### src/rtl/varicode_stream_decoder.sv
// Serial PSK31 Varicode word decoder: bit accumulator, registered lookup, output FIFO.
// Define VARICODE_CTRL_EN to add LF (11101) and CR (11111) to the code table.
module varicode_stream_decoder #(
    parameter int MAX_LEN    = 10,
    parameter int FIFO_DEPTH = 4,
    parameter int CW         = $clog2(MAX_LEN + 2)
) (
    input  logic       clk,
    input  logic       rst,
    input  logic       en,
    input  logic       bit_in,
    input  logic       bit_valid,
    output logic [7:0] out_data,
    output logic       out_valid,
    input  logic       out_ready,
    output logic       err_unknown,
    output logic       err_overlong,
    output logic       fifo_ovf
);
    localparam int AW = $clog2(FIFO_DEPTH);
    localparam logic [CW-1:0] LMAX  = CW'(MAX_LEN);
    localparam logic [CW-1:0] LMAX1 = CW'(MAX_LEN - 1);

    typedef enum logic [2:0] {
        HUNT,
        CODE,
        ZERO,
        DISCARD,
        DISC_Z
    } state_t;

    // Codes for 0x20..0x7F, right-aligned; every code starts and ends with 1.
    localparam logic [9:0] VC [0:95] = '{
        10'b1,
        10'b111111111,
        10'b101011111,
        10'b111110101,
        10'b111011011,
        10'b1011010101,
        10'b1010111011,
        10'b101111111,
        10'b11111011,
        10'b11110111,
        10'b101101111,
        10'b111011111,
        10'b1110101,
        10'b110101,
        10'b1010111,
        10'b110101111,
        10'b10110111,
        10'b10111101,
        10'b11101101,
        10'b11111111,
        10'b101110111,
        10'b101011011,
        10'b101101011,
        10'b110101101,
        10'b110101011,
        10'b110110111,
        10'b11110101,
        10'b110111101,
        10'b111101101,
        10'b1010101,
        10'b111010111,
        10'b1010101111,
        10'b1010111101,
        10'b1111101,
        10'b11101011,
        10'b10101101,
        10'b10110101,
        10'b1110111,
        10'b11011011,
        10'b11111101,
        10'b101010101,
        10'b1111111,
        10'b111111101,
        10'b101111101,
        10'b11010111,
        10'b10111011,
        10'b11011101,
        10'b10101011,
        10'b11010101,
        10'b111011101,
        10'b10101111,
        10'b1101111,
        10'b1101101,
        10'b101010111,
        10'b110110101,
        10'b101011101,
        10'b101110101,
        10'b101111011,
        10'b1010101101,
        10'b111110111,
        10'b111101111,
        10'b111111011,
        10'b1010111111,
        10'b101101101,
        10'b1011011111,
        10'b1011,
        10'b1011111,
        10'b101111,
        10'b101101,
        10'b11,
        10'b111101,
        10'b1011011,
        10'b101011,
        10'b1101,
        10'b111101011,
        10'b10111111,
        10'b11011,
        10'b111011,
        10'b1111,
        10'b111,
        10'b111111,
        10'b110111111,
        10'b10101,
        10'b10111,
        10'b101,
        10'b110111,
        10'b1111011,
        10'b1101011,
        10'b11011111,
        10'b1011101,
        10'b111010101,
        10'b1010110111,
        10'b110111011,
        10'b1010110101,
        10'b1011010111,
        10'b1110110101
    };

    function automatic int vc_len(input logic [9:0] v);
        int n;
        n = 0;
        for (int j = 0; j < 10; j++) begin
            if (v[j]) n = j + 1;
        end
        return n;
    endfunction

    state_t               state, state_n;
    logic [MAX_LEN-1:0]   sr, sr_n;
    logic [CW-1:0]        len, len_n;
    logic                 done, ovl;

    logic                 lk_valid;
    logic [MAX_LEN-1:0]   lk_sr;
    logic [CW-1:0]        lk_len;
    logic [15:0]          lk_key;
    logic                 hit;
    logic [7:0]           hit_ch;
    logic                 push;

    logic [7:0]           mem [FIFO_DEPTH];
    logic [AW-1:0]        wptr, rptr, rnx;
    logic [AW:0]          count, keep;
    logic                 pop, full, wr;

    always_comb begin
        state_n = state;
        sr_n    = sr;
        len_n   = len;
        done    = 1'b0;
        ovl     = 1'b0;
        if (!en) begin
            state_n = HUNT;
            sr_n    = '0;
            len_n   = '0;
        end else if (bit_valid) begin
            unique case (state)
                HUNT: begin
                    if (bit_in) begin
                        sr_n    = MAX_LEN'(1);
                        len_n   = CW'(1);
                        state_n = CODE;
                    end
                end
                CODE: begin
                    if (!bit_in) begin
                        state_n = ZERO;
                    end else if (len == LMAX) begin
                        ovl     = 1'b1;
                        sr_n    = '0;
                        len_n   = '0;
                        state_n = DISCARD;
                    end else begin
                        sr_n  = {sr[MAX_LEN-2:0], 1'b1};
                        len_n = len + CW'(1);
                    end
                end
                ZERO: begin
                    if (!bit_in) begin
                        done    = 1'b1;
                        sr_n    = '0;
                        len_n   = '0;
                        state_n = HUNT;
                    end else if (len >= LMAX1) begin
                        ovl     = 1'b1;
                        sr_n    = '0;
                        len_n   = '0;
                        state_n = DISCARD;
                    end else begin
                        sr_n    = {sr[MAX_LEN-3:0], 2'b01};
                        len_n   = len + CW'(2);
                        state_n = CODE;
                    end
                end
                DISCARD: begin
                    if (!bit_in) state_n = DISC_Z;
                end
                DISC_Z: begin
                    state_n = bit_in ? DISCARD : HUNT;
                end
                default: state_n = HUNT;
            endcase
        end
    end

    always_ff @(posedge clk) begin
        if (rst) begin
            state        <= HUNT;
            sr           <= '0;
            len          <= '0;
            lk_valid     <= 1'b0;
            lk_sr        <= '0;
            lk_len       <= '0;
            err_unknown  <= 1'b0;
            err_overlong <= 1'b0;
        end else begin
            state        <= state_n;
            sr           <= sr_n;
            len          <= len_n;
            lk_valid     <= done;
            lk_sr        <= sr;
            lk_len       <= len;
            err_unknown  <= lk_valid & ~hit;
            err_overlong <= ovl;
        end
    end

    assign lk_key = 16'(lk_sr);

    always_comb begin
        hit    = 1'b0;
        hit_ch = 8'h00;
        for (int i = 0; i < 96; i++) begin
            if (int'(lk_len) == vc_len(VC[i]) && lk_key == 16'(VC[i])) begin
                hit    = 1'b1;
                hit_ch = 8'(32 + i);
            end
        end
`ifdef VARICODE_CTRL_EN
        if (lk_len == CW'(5) && lk_key == 16'b11101) begin
            hit    = 1'b1;
            hit_ch = 8'h0A;
        end
        if (lk_len == CW'(5) && lk_key == 16'b11111) begin
            hit    = 1'b1;
            hit_ch = 8'h0D;
        end
`endif
    end

    assign push = lk_valid & hit;

    // Head register shows only entries present before this edge, so a fresh
    // push becomes visible one cycle after it lands.
    assign pop  = out_valid & out_ready;
    assign full = count == (AW+1)'(FIFO_DEPTH);
    assign wr   = push & (~full | pop);
    assign keep = count - (AW+1)'(pop);
    assign rnx  = rptr + AW'(pop);

    always_ff @(posedge clk) begin
        if (wr) mem[wptr] <= hit_ch;
    end

    always_ff @(posedge clk) begin
        if (rst) begin
            wptr      <= '0;
            rptr      <= '0;
            count     <= '0;
            out_valid <= 1'b0;
            out_data  <= 8'h00;
            fifo_ovf  <= 1'b0;
        end else begin
            if (wr) wptr <= wptr + AW'(1);
            rptr  <= rnx;
            count <= count + (AW+1)'(wr) - (AW+1)'(pop);
            if (push & full & ~pop) fifo_ovf <= 1'b1;
            out_valid <= keep != '0;
            if (keep != '0) out_data <= mem[rnx];
        end
    end
endmodule

### config.mk
export PLATFORM = asap7
export DESIGN_NAME = varicode_stream_decoder
export DESIGN_NICKNAME = d
export VERILOG_FILES = /design/src/rtl/varicode_stream_decoder.sv
export SDC_FILE = /design/constraint.sdc
export NUM_CORES = 1
export LEC_CHECK = 0
export BUFFER_PORTS_ARGS = -buffer_cell BUFx2_ASAP7_75t_R
export CAP_MARGIN = 20
export CORE_MARGIN = 1
export CORE_UTILIZATION = 50
export CORNER = TC
export DETAILED_ROUTE_END_ITERATION = 16
export HOLD_SLACK_MARGIN = 6.0
export PLACE_DENSITY = 0.64
export SYNTH_ARGS = -nofsm -noshare
export SYNTH_HDL_FRONTEND = slang
export SYNTH_SLANG_ARGS = --single-unit
### constraint.sdc
# times in ps, capacitances in fF
create_clock -name clk -period 620 [get_ports clk]
set_clock_uncertainty 20 [all_clocks]
set_input_delay 31 -clock clk [delete_from_list [all_inputs] [get_ports clk]]
set_output_delay 31 -clock clk [all_outputs]
set_load 1 [all_outputs]
==> flow_metrics.env <==
export IMPL_timing_critical_path_arrival_ps=610
export IMPL_critical_path_startpoint_type="register"
export IMPL_synth_fp_nets=816
export IMPL_grtUsageTotal_pct=11.2
export IMPL_p_sw_w=0.000118
export IMPL_route_final_wire_length_um=2350
export IMPL_hold_path_startpoint="bit_in"
export IMPL_worstPathCellList="INVx1 -> AND4x1 -> AO32x1 -> NAND2x1 -> AND5x1 -> AND4x2 -> AO31x2 -> AND2x2 -> OAI21x1 -> FAx1 -> XNOR2x2 -> XNOR2x2 -> AND2x2"
export IMPL_drt_antenna_violating_nets=0
export IMPL_gpl_final_weighted_congestion=0.606
export IMPL_clock_tree_htree_level_count=3
export IMPL_clk_root_buffer_cell="BUFx4_ASAP7_75t_R"
export IMPL_yosys_area_share_simple_pct=36.0
export IMPL_die_area_um2=253
export IMPL_area_growth_synth_to_final_pct=2.22
export IMPL_routed_wl_m4_um=333
export IMPL_place_hpwl_um=1770
export IMPL_worst_path_largest_cell_delay_ps=84
export IMPL_clock_pin_slew_worst_setup_and_hold_paths_ps=29
export IMPL_worstSkewPairLatency_ps=66
export IMPL_boundaryPins=18
export IMPL_drive_above_1_share_pct=30.8
export IMPL_synth_ff_latch_count=78
export IMPL_diodes=0
export IMPL_sw_frac_of_total_pct=32.3
export IMPL_critical_path_type="reg2reg"
export IMPL_worst_tran_pin_value_ps=213
export IMPL_vias_in_the_first_global_route=6967
export IMPL_detail_route_wl_per_cell_um=2.60
export IMPL_synth_top_area_share_pct=23.5
export IMPL_drt_iter0_markers=262
export IMPL_worstHoldPathCells=5
export IMPL_ys_dominant_reg_cell="DFFHQNx1_ASAP7_75t_R"
export IMPL_combinational_family_with_the_most_area_after_synthesis="simple AND/OR/NAND/NOR gates"
export IMPL_grt_max_degree=33
export IMPL_totalNegativeSetupSlack_ps=0
export IMPL_synth_compound_gate_area_share_pct=29.3
export IMPL_cp_data_required_time_ps=654
export IMPL_rsz0062_at_grt="false"
export IMPL_floorplan_rows=51
export IMPL_hold_ep="state[2]"
export IMPL_max_cap_viol_count=0
export IMPL_post_synth_top_count_cell="DFFHQNx1_ASAP7_75t_R"
export IMPL_setup_worst_path_start="lk_sr[2]"
export IMPL_synth_adder_area_share_pct=0.211
export IMPL_synth_xor_area_share_pct=1.33
export IMPL_timing_critical_path_to_type="register"
export IMPL_cell_area_after_technology_mapping_um2=96.6
export IMPL_clock_tree_buffer_depth=2
export IMPL_result_of_the_run="complete, no violations"
export IMPL_via_count=8150
export IMPL_overflow=0
export IMPL_numPortBuffers=16
export IMPL_clock_fmax_mhz=1730
export IMPL_initial_core_util_pct=50.7
export IMPL_final_hold_viol_count=0
export IMPL_cpMaxStageDelayCell="DFFHQNx1_ASAP7_75t_R"
export IMPL_share_of_the_yosys_chip_area_belonging_to_registers_pct=23.5
export IMPL_route_detailed_drc=0
export IMPL_die_height_um=15.9
export IMPL_synth_yosys_warnings=1
export IMPL_power_static_leakage_nw=99.4
export IMPL_first_pass_grt_wire_length_um=3620
export IMPL_die_width_um=15.9
export IMPL_critical_path_reg2reg_startpoint="lk_sr[2]"
export IMPL_post_route_min_period_ps=577
export IMPL_final_setup_viol_count=0
export IMPL_ff2ff_path_depth=13
export IMPL_firstDrtPassIters=6
export IMPL_route_layer_m2_wl_um=787
export IMPL_pwr_share_clk_pct=27.2
export IMPL_cts_sinks=78
export IMPL_worst_ir_drop_vdd_mv=1.43
export IMPL_regToRegEndpoint="count[2]"
export IMPL_final_nets=803
export IMPL_pre_cts_ws_ps=48.5
export IMPL_coreArea_um2=190
export IMPL_power_internal_w=0.000247
export IMPL_via_per_inst=9.03
export IMPL_routed_wl_m3_um=1150
export IMPL_tritoncts="built"
export IMPL_synthDistinctLibCells=48
export IMPL_final_min_period_over_clock_period_pct=93.0
export IMPL_path_max_fanout=17
export IMPL_synth_top_area_cell="DFFHQNx1_ASAP7_75t_R"
export IMPL_seq_power_share_pct=48.4
export IMPL_max_slew_margin_pct=33.4
export IMPL_timing_max_transition_violations_final=0
export IMPL_combinationalPowerShare_pct=24.4
export IMPL_yosys_top_cells_count="78 x DFFHQNx1_ASAP7_75t_R, 67 x INVx1_ASAP7_75t_R, 65 x NAND2x1_ASAP7_75t_R, 57 x AND3x1_ASAP7_75t_R, 49 x OA21x2_ASAP7_75t_R"
export IMPL_rrSetupSlack_ps=43
export IMPL_tritoncts_buffers=9
export IMPL_holdCritPathClass="in2reg"
export IMPL_avgSynthCellArea_um2=0.119
export IMPL_async_reset_ff_share_pct=0
export IMPL_setup_ws_ps=43.2
export IMPL_synth_top_cells_by_area="DFFHQNx1_ASAP7_75t_R 24%, NAND2x1_ASAP7_75t_R 5.9%, OA21x2_ASAP7_75t_R 5.2%"
export IMPL_power_density_nw_per_um2=3690
export IMPL_synthCells=809
## logic make-up after synthesis
| kind of cell | Yosys count |
|---|---|
| other | 1 |
| xor gates and xnor gates | 8 |
| AOI/OAI and AO/OA | 237 |
| adders and majority gates | 1 |
| buffers and inverters | 136 |
| and+or+nand+nor | 348 |
| DFF | 78 |
## power groups by stage
stage / registers (W) / logic (W) / clock network (W)
after detailed placement: 0.000183 / 0.0000875 / 0
final: 0.000177 / 0.0000889 / 0.0000991
after global routing: 0.000177 / 0.0000932 / 0.000105
after global placement: 0.000183 / 0.0000872 / 0
after floorplan: 0.000182 / 0.0000768 / 0
after CTS: 0.000177 / 0.0000892 / 0.000100
## area by class of cell
class | count | area (µm²)
Fill cell | 964 | 91.6
Multi-Input combinational cell | 594 | 64.5
Sequential cell | 78 | 22.7
Inverter | 72 | 3.22
Timing Repair Buffer | 40 | 3.08
Tap cell | 102 | 2.97
Clock buffer | 10 | 1.12
Clock inverter | 6 | 1.05
Tie cell | 1 | 0.0437
## cell usage in the layout, fill, tap and decap left out, types with 21 or more instances in the layout
master                Yosys  final
AO21x1_ASAP7_75t_R       28     28
AND4x1_ASAP7_75t_R       31     31
DFFHQNx1_ASAP7_75t_R     78     78
AOI21x1_ASAP7_75t_R      33     33
OR4x1_ASAP7_75t_R        22     22
NOR2x1_ASAP7_75t_R       28     28
AO32x1_ASAP7_75t_R       21     21
OA211x2_ASAP7_75t_R      35     35
AND3x1_ASAP7_75t_R       57     57
NAND2x1_ASAP7_75t_R      65     65
AND5x1_ASAP7_75t_R       24     24
BUFx2_ASAP7_75t_R        31     29
OR3x1_ASAP7_75t_R        30     30
AND2x2_ASAP7_75t_R       47     47
INVx1_ASAP7_75t_R        67     67
OA21x2_ASAP7_75t_R       49     49
## worst max-delay path, delay by kind of cell (launching register included)
| kind | cells | cell delay [ps] |
|---|---|---|
| AO/OA/AOI/OAI | 3 | 100 |
| XOR/XNOR | 2 | 69 |
| buffers and inverters | 1 | 39 |
| flip-flops | 1 | 84 |
| adder cells (fa/ha/maj) | 1 | 26 |
| AND/OR/NAND/NOR | 6 | 224 |
## worst max path at each step
stage,endpoint,depth (start not counted)
3_5_place_dp,count[2],13
3_3_place_gp,count[2],13
4_1_cts,count[2],13
2_1_floorplan,count[2],15
5_1_grt,count[2],13
6_report,count[2],13
## repair_timing
| item | CTS | global route |
|---|---|---|
| hold endpoints to repair | 23 | 0 |
| resized for setup | 0 | 0 |
| hold buffers | 13 | 0 |
| setup buffers | 0 | 0 |
## state kept, by name (all words and copies together), names as in the netlist
signal and count:
out_valid 1, rptr 2, out_data 7, len 4, lk_valid 1, mem 28
sr 10, fifo_ovf 1, lk_sr 10, state 3, lk_len 4, wptr 2
err_unknown 1, count 3, err_overlong 1
## routing by layer
metal | vias up | part of all wire [%] | GRT usage (%)
M5 | 2 | 3.4 | 2.76
M1 | 2977 | - | -
M2 | 4334 | 33 | 26.3
M4 | 97 | 14 | 2.76
M6 | 0 | 0 | 0
M3 | 740 | 49 | 22.7
M7 | - | 0 | 0
## through the flow
step	utilization (%)	area, µm²	total power (W)	hold WS [ps]	instances
CTS	51.9	98.7	0.000366	11.5	903
floorplan	-	96.6	0.000259	35.4	809
finish	51.9	98.7	0.000365	14.9	903
global placement	50.2	95.6	0.000270	37.4	874
detailed placement	50.2	95.6	0.000271	37.0	874
global route	51.9	98.7	0.000375	13.0	903
Note: power is estimated with default switching activity, not from simulation.
